### config.mk
export PLATFORM = ihp-sg13g2
export DESIGN_NAME = acumulador_ula
export DESIGN_NICKNAME = d
export VERILOG_FILES = /design/src/rtl/acumulador_ula.sv
export SDC_FILE = /design/constraint.sdc
export NUM_CORES = 1
export LEC_CHECK = 0
export BUFFER_PORTS_ARGS = -buffer_cell sg13g2_buf_2
export CORE_ASPECT_RATIO = 1.2
export CORE_MARGIN = 30
export CORE_UTILIZATION = 60
export CTS_BUF_LIST = sg13g2_buf_8 sg13g2_buf_16
export DETAILED_ROUTE_END_ITERATION = 16
export PLACE_DENSITY = 0.81
export SLEW_MARGIN = 20
export SYNTH_ARGS = -nofsm -noshare
export SYNTH_HDL_FRONTEND = slang
export SYNTH_SLANG_ARGS = --single-unit
### constraint.sdc
create_clock -name clk -period 2.9 [get_ports clk]
set_input_delay 0.29 -clock clk [delete_from_list [all_inputs] [get_ports clk]]
set_output_delay 0.29 -clock clk [all_outputs]
set_load 0.03 [all_outputs]
### src/rtl/acumulador_ula.sv
// rtl/acumulador_ula.sv - accumulator around a WIDTH-bit ALU with shift-add multiply (optional: ALU_SATURATE_EN)
module acumulador_ula #(
  parameter int WIDTH = 4
) (
  input  logic             clk,
  input  logic             reset,
  input  logic             start,
  input  logic [2:0]       op,
  input  logic [WIDTH-1:0] b,
  output logic [WIDTH-1:0] acc,
  output logic             cout,
  output logic             ovfw,
  output logic             eq,
  output logic             gt,
  output logic             zero,
  output logic             busy,
  output logic             done,
  output logic             err
);

  localparam int CNT_W = $clog2(WIDTH) + 1;

  localparam logic [2:0] OP_LOAD = 3'b000;
  localparam logic [2:0] OP_ADD  = 3'b001;
  localparam logic [2:0] OP_SUB  = 3'b010;
  localparam logic [2:0] OP_CMP  = 3'b011;
  localparam logic [2:0] OP_NOT  = 3'b100;
  localparam logic [2:0] OP_MUL  = 3'b101;

  typedef enum logic [1:0] {
    S_IDLE = 2'd0,
    S_MUL  = 2'd1,
    S_FIN  = 2'd2
  } state_t;

  state_t             state_q, state_d;
  logic [WIDTH-1:0]   acc_q, acc_d;
  logic               cout_q, cout_d;
  logic               ovfw_q, ovfw_d;
  logic               eq_q, eq_d;
  logic               gt_q, gt_d;
  logic               busy_q, busy_d;
  logic               done_q, done_d;
  logic               err_q, err_d;
  logic [2*WIDTH-1:0] mcand_q, mcand_d;
  logic [WIDTH-1:0]   mplier_q, mplier_d;
  logic [2*WIDTH-1:0] prod_q, prod_d;
  logic [CNT_W-1:0]   cnt_q, cnt_d;

  logic [WIDTH:0]     add_sum;
  logic [WIDTH:0]     sub_diff;
  logic               add_ovf;
  logic               sub_ovf;
  logic [2*WIDTH-1:0] prod_next;
  logic               prod_trunc;

  // ALU datapath shared by single-cycle ops and the multiply iteration
  always_comb begin
    add_sum    = {1'b0, acc_q} + {1'b0, b};
    sub_diff   = {1'b0, acc_q} - {1'b0, b};
    add_ovf    = (acc_q[WIDTH-1] == b[WIDTH-1]) && (add_sum[WIDTH-1] != acc_q[WIDTH-1]);
    sub_ovf    = (acc_q[WIDTH-1] != b[WIDTH-1]) && (sub_diff[WIDTH-1] != acc_q[WIDTH-1]);
    prod_next  = prod_q + (mplier_q[0] ? mcand_q : '0);
    prod_trunc = |prod_next[2*WIDTH-1:WIDTH];
  end

  // Next-state and next-register computation for the IDLE/MUL/FIN controller
  always_comb begin
    state_d  = state_q;
    acc_d    = acc_q;
    cout_d   = cout_q;
    ovfw_d   = ovfw_q;
    eq_d     = eq_q;
    gt_d     = gt_q;
    busy_d   = busy_q;
    done_d   = 1'b0;
    err_d    = 1'b0;
    mcand_d  = mcand_q;
    mplier_d = mplier_q;
    prod_d   = prod_q;
    cnt_d    = cnt_q;

    case (state_q)
      S_IDLE: begin
        if (start) begin
          case (op)
            OP_LOAD: begin
              acc_d  = b;
              cout_d = 1'b0;
              ovfw_d = 1'b0;
              done_d = 1'b1;
            end
            OP_ADD: begin
`ifdef ALU_SATURATE_EN
              acc_d = add_sum[WIDTH] ? '1 : add_sum[WIDTH-1:0];
`else
              acc_d = add_sum[WIDTH-1:0];
`endif
              cout_d = add_sum[WIDTH];
              ovfw_d = add_ovf;
              done_d = 1'b1;
            end
            OP_SUB: begin
`ifdef ALU_SATURATE_EN
              acc_d = sub_diff[WIDTH] ? '0 : sub_diff[WIDTH-1:0];
`else
              acc_d = sub_diff[WIDTH-1:0];
`endif
              cout_d = sub_diff[WIDTH];
              ovfw_d = sub_ovf;
              done_d = 1'b1;
            end
            OP_CMP: begin
              eq_d   = (acc_q == b);
              gt_d   = (acc_q > b);
              done_d = 1'b1;
            end
            OP_NOT: begin
              acc_d  = ~acc_q;
              cout_d = 1'b0;
              ovfw_d = 1'b0;
              done_d = 1'b1;
            end
            OP_MUL: begin
              mcand_d  = {{WIDTH{1'b0}}, acc_q};
              mplier_d = b;
              prod_d   = '0;
              cnt_d    = CNT_W'(WIDTH - 1);
              busy_d   = 1'b1;
              state_d  = S_MUL;
            end
            default: begin
              err_d  = 1'b1;
              done_d = 1'b1;
            end
          endcase
        end
      end
      S_MUL: begin
        prod_d   = prod_next;
        mcand_d  = {mcand_q[2*WIDTH-2:0], 1'b0};
        mplier_d = mplier_q >> 1;
        cnt_d    = cnt_q - 1'b1;
        // The last iteration writes the result directly so done lands WIDTH+1 edges after start
        if (cnt_q == '0) begin
`ifdef ALU_SATURATE_EN
          acc_d = prod_trunc ? '1 : prod_next[WIDTH-1:0];
`else
          acc_d = prod_next[WIDTH-1:0];
`endif
          ovfw_d  = prod_trunc;
          cout_d  = 1'b0;
          busy_d  = 1'b0;
          done_d  = 1'b1;
          state_d = S_FIN;
        end
      end
      S_FIN: begin
        state_d = S_IDLE;
      end
      default: begin
        state_d = S_IDLE;
        busy_d  = 1'b0;
      end
    endcase
  end

  // Register bank; reset aborts any multiply in flight
  always_ff @(posedge clk or posedge reset) begin
    if (reset) begin
      state_q  <= S_IDLE;
      acc_q    <= '0;
      cout_q   <= 1'b0;
      ovfw_q   <= 1'b0;
      eq_q     <= 1'b0;
      gt_q     <= 1'b0;
      busy_q   <= 1'b0;
      done_q   <= 1'b0;
      err_q    <= 1'b0;
      mcand_q  <= '0;
      mplier_q <= '0;
      prod_q   <= '0;
      cnt_q    <= '0;
    end else begin
      state_q  <= state_d;
      acc_q    <= acc_d;
      cout_q   <= cout_d;
      ovfw_q   <= ovfw_d;
      eq_q     <= eq_d;
      gt_q     <= gt_d;
      busy_q   <= busy_d;
      done_q   <= done_d;
      err_q    <= err_d;
      mcand_q  <= mcand_d;
      mplier_q <= mplier_d;
      prod_q   <= prod_d;
      cnt_q    <= cnt_d;
    end
  end

  assign acc  = acc_q;
  assign cout = cout_q;
  assign ovfw = ovfw_q;
  assign eq   = eq_q;
  assign gt   = gt_q;
  assign zero = (acc_q == '0);
  assign busy = busy_q;
  assign done = done_q;
  assign err  = err_q;

endmodule

# Word level (Yosys, flattened, before mapping)
# Cells that the tools add are included.
dict set report classes {
  order_cmp 1
  addsub 4
  n_reduce_logical 16
  bitwise_logic 2
  eq_ne 17
  muxes 39
}
# cell n
set op_table {}
lappend op_table {{$mux W8} 5}
lappend op_table {{$pmux W8 S2} 2}
lappend op_table {{$mux W4} 4}
lappend op_table {{$pmux W4 S2} 2}
lappend op_table {{$pmux W4 S4} 1}
lappend op_table {{$mux W1} 12}
lappend op_table {{$reduce_and A4 Y1} 3}
lappend op_table {{$pmux W1 S3} 3}
lappend op_table {{$reduce_and A3 Y1} 3}
lappend op_table {{$add A8 B8 Y8} 1}
lappend op_table {{$eq A3 B2 Y1 const B} 2}
lappend op_table {{$eq A3 B3 Y1 const B} 2}
lappend op_table {{$logic_not A3 Y1} 2}
lappend op_table {{$mux W2} 3}
lappend op_table {{$mux W3} 2}
lappend op_table {{$pmux W1 S2} 3}
lappend op_table {{$pmux W3 S2} 1}
lappend op_table {{$reduce_or A6 Y1} 1}
lappend op_table {{$add A4 B4 Y5} 1}
lappend op_table {{$ne A5 B1 Y1 const B} 1}
lappend op_table {{$sub A4 B4 Y5} 1}
lappend op_table {{$eq A4 B4 Y1} 1}
lappend op_table {{$gt A4 B4 Y1} 1}
lappend op_table {{$logic_not A4 Y1} 1}
lappend op_table {{other kinds (17)} 21}
dict set report word_totals {
  regBits 36
  word_cells 92
  input_bits 10
  out_inout_bits 12
}

# Depth between registers and ports, before layout
# Gate-level depths: netlist (run 1).
dict set report logic_depth {
  word_depth 6
  ltp_mapped 10
  mapped_depth_nobuf 7
}

# Least setup slack after synthesis (run 1)
# No wires, ideal clock.
dict set report synth_path {
  kind {register to register}
  from {reg mcand_q[1]}
  to {reg ovfw_q (netlist: ovfw)}
  setup_slack_ns 1.517
  path_buffers 0
  t_required_ns 2.773
  setup_time_ns 0.127
  stages_incl_launch_ff 8
  t_arrival_ns 1.256
  period_less_slack_ns 1.383
  path_cell_list {dfrbpq_1 > a22oi_1 > nor4_2 > or3_2 > a221oi_1 > mux2_1 > o21ai_1 > nand3_1}
}
dict set report synth_via {
  elab_chain_cells 5
}
# item line_no
set synth_rtl {}
lappend synth_rtl {{start: declaration} 45} ;# logic [2*WIDTH-1:0] mcand_q, mcand_d;
lappend synth_rtl {{start signal: assignment} 194} ;# mcand_q <= mcand_d;
lappend synth_rtl {{$mux W8} 63} ;# prod_next = prod_q + (mplier_q[0] ? mcand_q : '0);
lappend synth_rtl {{$add A8 B8 Y8} 63}
lappend synth_rtl {{$reduce_or A4 Y1} 64} ;# prod_trunc = |prod_next[2*WIDTH-1:WIDTH];
lappend synth_rtl {{$mux W1} 145} ;# if (cnt_q == '0) begin
lappend synth_rtl {{$pmux W1 S2} 83} ;# case (state_q)
lappend synth_rtl {{end signal: assignment} 188} ;# ovfw_q <= ovfw_d;
lappend synth_rtl {{end: declaration} 39} ;# logic ovfw_q, ovfw_d;
# No other way between the ends. The select of a mux whose other input is x is not followed.
# A chain may end at the register's enable or synchronous reset.

# Worst setup path after layout (run 1)
# Same ends and word-level chain as after synthesis.

==> results of run 1 <==
-- tightest hold or removal path: cells and delay by family, from the launching register on --
kind	cells	cell delay [ps]
compound gates	1	40
flops	1	180
simple gates	1	40
-- power groups by stage --
stage	Combinational [W]	Clock, W	Sequential (W)
after floorplan	0.000608	0	0.00105
after detailed placement	0.000836	0	0.00105
after CTS	0.000842	0.000375	0.00104
final	0.000847	0.000370	0.00104
after global placement	0.000819	0	0.00104
after global routing	0.000933	0.000393	0.00106
-- cell families after synthesis --
logic type             after synthesis  share of synthesized area (%)
AND/OR/NAND/NOR                    165                          29.58
flip-flops                          36                          35.41
buffers and inverters               46                          6.631
AO/OA/AOI/OAI                      106                          21.71
XOR/XNOR                            14                          4.080
multiplexers                         7                          2.587
-- layout by cell type (no fill, tap or decap), types with 12 or more instances in the layout --
cell type / instances
nand2_1: 41
o21ai_1: 44
a21oi_1: 30
buf_2: 21
dfrbpq_1: 36
inv_1: 26
nor2_1: 29
a21o_1: 12
nor2b_1: 14
buf_1: 31
nor3_1: 19
-- layer usage --
layer / vias to the layer above / share of wire [%]
Metal1: 1429 / -
Metal2: 1314 / 54
Metal3: 107 / 41
Metal4: 0 / 5.5
Metal5: - / 0
-- cell usage after synthesis --
| library cell | instances | share of area, % |
|---|---|---|
| o21ai_1 | 44 | 8.0 |
| nor2_1 | 29 | 4.2 |
| or3_2 | 1 | 0.29 |
| nand4_1 | 4 | 0.87 |
| mux2_2 | 1 | 0.40 |
| nand2b_1 | 9 | 1.6 |
| xnor2_1 | 8 | 2.3 |
| or3_1 | 2 | 0.51 |
| buf_1 | 13 | 1.9 |
| or2_1 | 6 | 1.1 |
| and2_1 | 8 | 1.5 |
| nand2_1 | 41 | 6.0 |
| a21oi_1 | 30 | 5.5 |
| a22oi_1 | 9 | 2.0 |
| and4_1 | 1 | 0.29 |
| xor2_1 | 6 | 1.7 |
| buf_2 | 8 | 1.5 |
| nor2b_1 | 14 | 2.6 |
| inv_1 | 22 | 2.4 |
| and3_1 | 3 | 0.77 |
| mux2_1 | 6 | 2.2 |
| nor3_1 | 19 | 3.5 |
| nor4_1 | 10 | 2.2 |
| nor4_2 | 2 | 0.87 |
| or4_1 | 1 | 0.29 |
| dfrbpq_1 | 36 | 35 |
| buf_4 | 3 | 0.87 |
| nand3_1 | 10 | 1.8 |
| a221oi_1 | 11 | 3.2 |
| a21o_1 | 12 | 3.1 |
| nand3b_1 | 5 | 1.3 |
-- cell type report --
| class | count | area (µm²) | share of cell area, % |
|---|---|---|---|
| Clock buffer | 9 | 212.3 | 3.917 |
| Clock inverter | 4 | 21.77 | 0.4017 |
| Inverter | 22 | 119.8 | 2.210 |
| Multi-Input combinational cell | 292 | 2887 | 53.26 |
| Sequential cell | 36 | 1764 | 32.54 |
| Timing Repair Buffer | 52 | 415.5 | 7.667 |
-- sequential cells by signal, summed over array words and instances, names as in the netlist --
| register | count |
|---|---|
| acc | 4 |
| busy | 1 |
| cnt_q | 3 |
| cout | 1 |
| done | 1 |
| eq | 1 |
| err | 1 |
| gt | 1 |
| mcand_q | 8 |
| mplier_q | 4 |
| ovfw | 1 |
| prod_q | 8 |
| state_q | 2 |
-- through the flow --
| step | instance area, µm² | setup slack [ps] | std cells | utilization (%) |
|---|---|---|---|---|
| final | 5420 | 1279 | 415 | 66.79 |
| after global routing | 5420 | 1194 | 415 | 66.79 |
| after CTS | 5420 | 1275 | 415 | 66.79 |
| after detailed placement | 5186 | 1258 | 402 | 63.91 |
| after global placement | 5186 | 1304 | 402 | 63.91 |
| after floorplan | 4981 | 1517 | 374 | - |
-- worst paths after layout --
path,to,depth (start not counted)
worst max-delay path,ovfw,7
worst min-delay path,cout,2
worst max register to register,ovfw,7
worst min register to register,cout,2
max in group asynchronous,ovfw,5
min in group asynchronous,busy,2
==> impl.org, run 1 <==
** Outcome
- The flow ran to the end, and the final reports show no timing, DRC or antenna violations.

** Timing
- Final hold viol count :: 0
- Maximum frequency from static timing analysis :: 617.0 MHz
- The number of max-fanout violations in the final report is 0.
- The total count of max-transition violations in the final report came to 0.
- Final worst clock skew :: 3.421 ps
- Hold is met by 284.6 ps.
- Setup repair after global routing left no endpoint under its margin.
- For the pin with the worst max-slew slack, the measured transition is 403.1 ps.
- Setup violations remaining at the end of the flow were counted as 0.
- Post-route setup TNS :: 0 ps
- The worst path in the final design needs a cycle of 1621 ps, including I/O delays and setup.
- Dividing the final minimum period by the clock period gives 55.89%.
- Worst slew slack as a fraction of its limit :: 83.92%

** Yosys
- Synthesized netlist net count :: 384
- Post-synthesis area per instance :: 13.32 µm²
- After synthesis the cells add up to 4981 µm².
- After synthesis the netlist holds a flip-flop and latch count of 36.
- For this run, the number of Yosys warnings is 1.
- Of the synthesized area, sequential elements account for 35.41%.
- Synthesis produced 374 cells.
- Number of distinct library cell variants in the gate-level netlist after synthesis :: 31

** Routing
- The routed design uses 4.138 mm of Metal3 wire.
- Dividing the detail-routed via count by the number of cells gives 6.867.
- The routed layout has 2,850 vias.
- First DRT Iteration DRCs :: 296
- Once detail routing completed, the nets flagged for antenna violations numbered 0.
- Detailed-routed wire length on Metal4 :: 554 µm
- Before antenna repair, the detailed router went through 4 iterations.
- Mean routed wirelength per cell :: 24.41 µm
- Drc violations :: 0
- Metal2 layer wirelength in the final routing :: 5.436 mm
- Total routed wirelength :: 10.13 mm

** Clock tree
- In this run the clock root is driven by a buf_8.
- TritonCTS built the clock tree.
- Clock sink count :: 36
- CTS-repair resized insts :: 0
- Clock latency on the worst-skew pair, taken at its later pin, is 170 ps.
- Level count of the clock H-tree :: 3
- Number of setup buffers added after CTS :: 0
- Clock tree synthesis inserted a total of 9 buffers.
- After clock tree synthesis, the clock-pin slew on the worst setup and hold paths is 30 ps.
- Buffers from clock root to sink, at most :: 2
- Hold-fix buffer count after cts :: 0

** Power and ir drop
- Net switching is 34.77% of the power.
- Sequential share of power :: 46.2%
- Power density cells :: 416.9 nW/µm²
- The internal portion of the total power is 0.001474 W.
- Largest vdd supply drop :: 5.569 mV
- Summing internal, switching and leakage power gives 0.002259 W.
- Switching power of the nets :: 0.0007856 W
- In this run, the combinational gates consume 37.5% of the power.
- Clock Power Share :: 16.4%
- LEAKAGE :: 187.3 nW

** Floorplanning
- # rows :: 26
- The flow inserted 0 tap cells.
- Area enclosed by the die boundary :: 22,880 µm²
- Die X :: 143.2 µm
- The initial utilization of the core area, before any placement, comes to 61.38%.
- Std-Cell Core Area :: 8114 µm²
- Die extent in y :: 159.8 µm
- Number of top-level pins :: 22

** Global route
- For this run, the total global-route usage over all layers was measured as 6.056%.
- For this run the aggregate overflow at the end of global routing stands at 0.
- Pin count of the biggest net entering global routing :: 9
- Metal4 demand-to-capacity share in global routing :: 0.1165%
- GR Metal2 Demand/Resource :: 16.10%
- The initial antenna violation count is 0.
- GR peak layer :: Metal2
- Vias in the first global route :: 2,676
- Global routing consumed, on the Metal3 layer, 8.700% of the routing resources.
- The first global-routing pass estimated 16.05 mm of wire.

** Placed design
- # port buffers :: 21
- After legalization and detailed placement, the total HPWL measured 7.948 mm.
- Final RePlAce weighted congestion :: 0.5100

** Worst setup path
- Count of buffer and inverter cells on the critical path :: 0
- Arrival time worst endpoint :: 1660 ps
- Walking the worst path, the cells encountered are a22oi_1 > nor4_2 > or3_2 > a221oi_1 > mux2_1 > o21ai_1 > nand3_1.
- For flop-to-flop paths, the worst setup slack is 1280 ps.
- The startpoint identified for the worst register-to-register timing path is mcand_q[1].
- STA classifies the critical path endpoint as a register.
- Setup crit start :: mcand_q[1]
- Slowest stage delay, CP :: 290 ps
- For this design, the slowest cell found on the critical path is a221oi_1.
- Worst Path Required :: 2940 ps
- The setup path with the least slack is of type register to register.
- In this design, the largest share of critical-path delay is due to compound AO/OA/AOI/OAI gates.
- The worst setup path is launched from a register.
- Along the worst path, the maximum fanout reaches 6.

** Cells and area
- Total number of nets in the final design :: 423
- Synth-to-Final Area Change :: 8.816%
- Proportion of layout cells with a drive suffix above 1 :: 8.193%
- Counting the fill cells in the layout gives 453.
- ANT cells :: 0

** Min path
- Worst min path class :: register to register
- HP Start :: cout

** Job
- Max-cap viol count :: 0
No activity file was read; power rests on OpenSTA's default activity.
==> run 2, diff against run 1 <==
==> constraint.sdc (replaced) <==
create_clock -name clk -period 1.56 [get_ports clk]
set_input_delay 0.156 -clock clk [delete_from_list [all_inputs] [get_ports clk]]
set_output_delay 0.156 -clock clk [all_outputs]
set_load 0.03 [all_outputs]
==> impl.org, run 2 (same netlist as run 1, synthesis figures left out) <==
** Timing
- For this run, the top clock speed supported by timing is 692.2 MHz.
- Worst Hold Margin :: 271.7 ps
- Unrepaired setup endpoints after global routing :: false
- At the pin with the least slew margin, the transition time is 323.4 ps.
- Final setup violating endpoints :: 0
- Final worst path period share :: 92.61%
- The number of max-fanout violations in the final report was 0.
- After routing, the total negative slack on setup checks comes to 0 ps.
- Fin worst setup slack :: 115.3 ps
- Final worst clock skew :: 3.132 ps
- Headroom to the max-slew limit came out at 87.10%.
- The worst path needs 1445 ps of the cycle, external delays included.
- Final hold viol count :: 0
- Final count of pins violating max slew :: 0

** Cells and area
- Total number of nets in the final design :: 441
- ANT cells :: 0
- Fill cells in the final layout number 404.
- In the layout the commonest cells are o21ai_1, buf_1, nand2_1.
- In the final layout, the registers with the most flip-flops are mcand_q x8, prod_q x8.
- Sequential cell area :: 1764 µm²
- Synth-to-Final Area Change :: 12.50%
- Cells with a size suffix above 1 make up 9.700% of the layout.
- Total area of multi-input combinational cells :: 2916 µm²

** Min path
- The worst hold path begins at b[3].
- Worst Hold End :: mplier_q[3]
- Worst min path class :: input port to register
- Hold Path Stages :: 3

** Routing
- After detailed routing, the average wire length per cell comes to 23.84 µm.
- First DRT Iteration DRCs :: 204
- For this block, the via count after detailed routing is 2,916.
- Drc violations :: 0
- Antenna violation net count after detailed routing :: 0
- Number of vias per cell :: 6.734
- The final layout contains routed wiring with a total length of 10.32 mm.
- The first TritonRoute pass finished after 4 iterations.

** Power and ir drop
- Power density cells :: 760.5 nW/µm²
- IR analysis of the VDD net gives a maximum drop of 7.317 mV.
- Summing internal, switching and leakage power gives 0.004261 W.
- LEAKAGE :: 186.2 nW

** Worst setup path
- Of all nets on the critical path, the largest fanout is 7.
- The critical path goes through nor2_1 > nor4_2 > or3_2 > a221oi_1 > mux2_1 > o21ai_1 > nand3_1.
- STA classifies the critical path endpoint as a register.
- Reg2Reg Setup Slack :: 120 ps
- For this run, the slowest stage of the critical path takes 220 ps.
- The worst setup path is of the register to register kind.
- WP depth :: 7
- Reg-to-reg endpoint :: ovfw
- Count of buffer and inverter cells on the critical path :: 0
- Data on the critical path is required at its endpoint by 1600 ps.
- Data on the critical path arrives at its endpoint at 1490 ps.
- Counting cells, the worst reg-to-reg path comes to 7.
- Worst Setup Start Kind :: register
- Among cell families on the critical path, the largest total delay comes from simple AND/OR/NAND/NOR gates.
- The slowest stage of the critical path belongs to the cell dfrbpq_1.
- R2r startpoint :: prod_q[2]

** Floorplanning
- Die extent in y :: 159.8 µm
- The core region is 8114 µm².
- Once the floorplan was initialized, standard cells occupied 61.38% of the core.
- The die covers 22,880 µm².
- Number of top-level pins :: 22
- The floorplan has 26 rows.
- Well-tap cell count :: 0
- In this run the horizontal extent of the chip is 143.2 µm.

** Global route
- GRT Residual Overflow :: 0
- Across every metal layer, demand over resource in global routing totals 6.261%.
- Antenna violations before repair :: 0
- The via count of the first global-routing pass was 2,732.
- Pin count of the biggest net entering global routing :: 9
- The first global-routing pass estimated 16.51 mm of wire.

** Clock tree
- TritonCTS built the clock tree.
- Clk slew on worst S/H paths :: 30 ps
- Level count of the clock H-tree :: 3
- Buffers from clock root to sink, at most :: 2
- The tree built by TritonCTS fans out to 36 sinks.
- Buffers inserted during clock tree synthesis total 9.
- The tree is rooted in a buf_8.
- For this design, the CTS-stage hold fixing added 0 buffers.
- Clock network latency to the later pin of the worst-skew pair :: 170 ps

** Placed design
- Final RePlAce weighted congestion :: 0.5111
- Input and output buffers added on the ports amount to 21.
- Summed over all nets, the half-perimeter wirelength after detailed placement is 8.251 mm.
- Pre-CTS setup slack :: 128.5 ps

** Outcome
- Result of the run :: completed

** Job
- Max-cap viol count :: 0
run 2: cell type report:
cell class / instances / area share [%]
Sequential cell: 36 / 31.48
Timing Repair Buffer: 70 / 10.17
Multi-Input combinational cell: 292 / 52.04
Inverter: 22 / 2.137
Clock buffer: 9 / 3.789
Clock inverter: 4 / 0.3886
run 2: how the worst max path moves through the flow:
stage / from / endpoint / slack (ps)
finish: prod_q[2] / ovfw / 120
global route: prod_q[2] / ovfw / 40
CTS: prod_q[2] / ovfw / 120
detailed placement: prod_q[2] / ovfw / 130
global placement: prod_q[2] / ovfw / 150
floorplan: mcand_q[1] / ovfw / 180
run 2: worst reg2reg max path, stage delays in order, from the launching register on:
cell	delay [ps]
dfrbpq_1	220
nor2_1	190
nor4_2	110
or3_2	220
a221oi_1	220
mux2_1	210
o21ai_1	80
nand3_1	70
run 2: timing repair:
item / in CTS / in global routing
gates resized for setup: 0 / 3
setup endpoints to repair: 0 / 1
setup buffers: 0 / 2
run 2: routing by layer:
metal   GRT usage, %  vias up  wire, µm  part of all wire (%)
Metal2         16.31     1341      5495                    53
Metal1             -     1470         -                     -
Metal3         9.362      101      4280                    41
Metal4             0        4       505                   4.9
Metal5             0        -        42                  0.41
run 2: metrics by stage:
step | utilization [%] | area, µm² | cells
2_1_floorplan | - | 4981 | 374
3_3_place_gp | 65.61 | 5323 | 418
3_5_place_dp | 65.61 | 5323 | 418
4_1_cts | 68.49 | 5558 | 431
5_1_grt | 69.05 | 5603 | 433
6_report | 69.05 | 5603 | 433
run 2: power by group:
group | switching (W) | total (W) | internal (W)
registers | 0.000242 | 0.00195 | 0.00171
logic | 0.000991 | 0.00163 | 0.000635
clock network | 0.000250 | 0.000680 | 0.000430
==> run 3, diff against run 2 <==
==> constraint.sdc (replaced) <==
create_clock -name clk -period 1.7 [get_ports clk]
set_input_delay 0.17 -clock clk [delete_from_list [all_inputs] [get_ports clk]]
set_output_delay 0.17 -clock clk [all_outputs]
set_load 0.03 [all_outputs]
==> impl.org, run 3 (same netlist as run 1, synthesis figures left out) <==
** Routing
- The routed design uses 779 µm of Metal4 wire.
- Vias :: 2,832
- Number of iterations in the first detailed-routing pass :: 5
- For this block, the initial DRC count from the detailed router was 256.
- Metal3 routed WL :: 4.153 mm
- For this block, wires on Metal2 add up to 5.124 mm.
- Drc violations :: 0
- Number of vias per cell :: 6.727
- For this block, the routed nets add up to 10.06 mm of wire.
- Mean routed wirelength per cell :: 23.89 µm
- The detail route stage leaves a number of antenna-violating nets equal to 0.

** Floorplanning
- The initial utilization of the core area, before any placement, comes to 61.38%.
- Die X :: 143.2 µm
- After floorplanning, the core was sized to cover 8114 µm².
- The floorplan has 26 rows.
- Area enclosed by the die boundary :: 22,880 µm²
- Pin placement for this block handled 22 I/O pins.
- From bottom edge to top edge, the die measures 159.8 µm.
- Well-tap cell count :: 0

** Job
- Max-cap viol count :: 0

** Worst setup path
- In this run the worst setup path begins at mcand_q[1].
- In this run the critical register-to-register path is launched from mcand_q[1].
- Data on the critical path arrives at its endpoint at 1600 ps.
- Of all nets on the critical path, the largest fanout is 6.
- Setup CP Type :: register to register
- For the worst setup path, the data required time is 1740 ps.
- Kind of end point of the critical path :: register
- STA classifies the critical path startpoint as a register.

** Timing
- The number of max-fanout violations in the final report was 0.
- Worst slew slack as a fraction of its limit :: 84.84%
- Dividing the final minimum period by the clock period gives 91.96%.
- Across the routed clock network, the largest skew measured is 2.830 ps.
- For the final routed database, the setup TNS stands at 0 ps.
- Final count of pins violating max slew :: 0
- The clock period could shrink to 1563 ps.
- Setup slack on the critical path of the routed design comes to 136.7 ps.
- Final hold viol count :: 0
- Pin slew with the least headroom to its limit :: 380.1 ps
- The tightest hold path in the finished design has a slack of 268.6 ps.
- For this run, the top clock speed supported by timing is 639.7 MHz.
- Unrepaired setup endpoints after global routing :: false
- Setup violations remaining at the end of the flow were counted as 0.

** Cells and area
- Leaving out fill and tap cells, the most frequent cell in the layout is o21ai_1.
- Sequential cell area :: 1764 µm²
- Count of filler cells inserted in the layout :: 405
- Total number of nets in the final design :: 429
- Proportion of layout cells with a drive suffix above 1 :: 8.551%
- ANT cells :: 0
- At the end of the flow the core is filled with cells to 67.37%.
- In the layout the commonest cells are o21ai_1, nand2_1, dfrbpq_1.
- Total area of multi-input combinational cells :: 2887 µm²
- The largest registers in the layout are mcand_q x8, prod_q x8.
- Synth-to-Final Area Change :: 9.763%

** Power and ir drop
- Combinational share of power :: 37.6%
- For this design the static power due to leakage is 194.8 nW.
- The worst-case IR drop observed on VDD is 6.254 mV.
- Net switching is 34.45% of the power.
- Power density cells :: 704.5 nW/µm²
- The analysis attributes to net switching a power of 0.001327 W.
- Clock Power Share :: 16.1%
- Sequential share of power :: 46.3%
- Internal power of the cells :: 0.002525 W

** Clock tree
- Clock sink count :: 36
- Level count of the clock H-tree :: 3
- Total clock buffers created by CTS :: 9
- Clock network latency to the later pin of the worst-skew pair :: 170 ps
- Hold-fix buffer count after cts :: 0
- CTS Root Cell :: buf_8
- TritonCTS clock tree :: built
- In this run the deepest clock path goes through 2 buffers.
- Clk slew on worst S/H paths :: 30 ps
- Once the clock tree was built, the resizer swapped 0 gates to a different size.
- Number of setup buffers added after CTS :: 0

** Global route
- Entering global routing, the biggest net connects 9 pins.
- GRT Residual Overflow :: 0
- For this run, the total global-route usage over all layers was measured as 6.038%.
- The initial antenna violation count is 0.
- The first global-routing pass estimated 15.94 mm of wire.
- The via count of the first global-routing pass is 2,635.

** Placed design
- In this run the tool buffered the top-level ports with 21 buffer cells.
- At the placement stage, the worst setup path has a slack of 162.7 ps.
- DP Wirelength :: 8.099 mm
- Final RePlAce weighted congestion :: 0.5038

** Outcome
- Result of the run :: completed

** Min path
- The path class of the tightest hold or removal check is input port to register.
- In this run the most critical hold path is launched from b[3].
## run 3: critical path, cell delays in order (launching register included)
cell and delay [ps]:
dfrbpq_1 220, a22oi_1 250, nor4_2 110, or3_2 220, a221oi_1 250, mux2_1 220, o21ai_1 90, nand3_1 80
## run 3: final cells by class
| cell class | count | area share [%] |
|---|---|---|
| clock buffers | 9 | 3.883 |
| repair buffers | 58 | 8.463 |
| flip-flops and latches | 36 | 32.26 |
| inverters | 22 | 2.190 |
| multi-input cells | 292 | 52.80 |
| clock inverters | 4 | 0.3983 |
## run 3: through the flow
step	area, µm²	power (W)	std cells
2_1_floorplan	4981	0.002824	374
3_3_place_gp	5233	0.003182	408
3_5_place_dp	5233	0.003231	408
4_1_cts	5467	0.003860	421
5_1_grt	5467	0.004076	421
6_report	5467	0.003852	421
## run 3: metal layers
metal | vias to the layer above | share of wire, % | track usage (%)
Metal5 | - | 0 | 0
Metal4 | 0 | 7.7 | 0.1748
Metal3 | 122 | 41 | 8.794
Metal2 | 1273 | 51 | 15.85
Metal1 | 1437 | - | -
## run 3: final timing paths
| path | slack [ps] | end | cells after the start |
|---|---|---|---|
| setup / recovery | 140 | ovfw | 7 |
| hold / removal | 270 | mplier_q[3] | 3 |
| setup reg to reg | 140 | ovfw | 7 |
| hold reg to reg | 290 | cout | 2 |
| max in group asynchronous | 940 | prod_q[4] | 4 |
| min in group asynchronous | 300 | mplier_q[2] | 2 |
## run 3: power groups by stage
stage | registers [W] | logic (W) | clock network, W
finish | 0.00178 | 0.00145 | 0.000618
global route | 0.00182 | 0.00160 | 0.000659
CTS | 0.00178 | 0.00145 | 0.000626
detailed placement | 0.00179 | 0.00144 | 0
global placement | 0.00178 | 0.00140 | 0
floorplan | 0.00179 | 0.00104 | 0
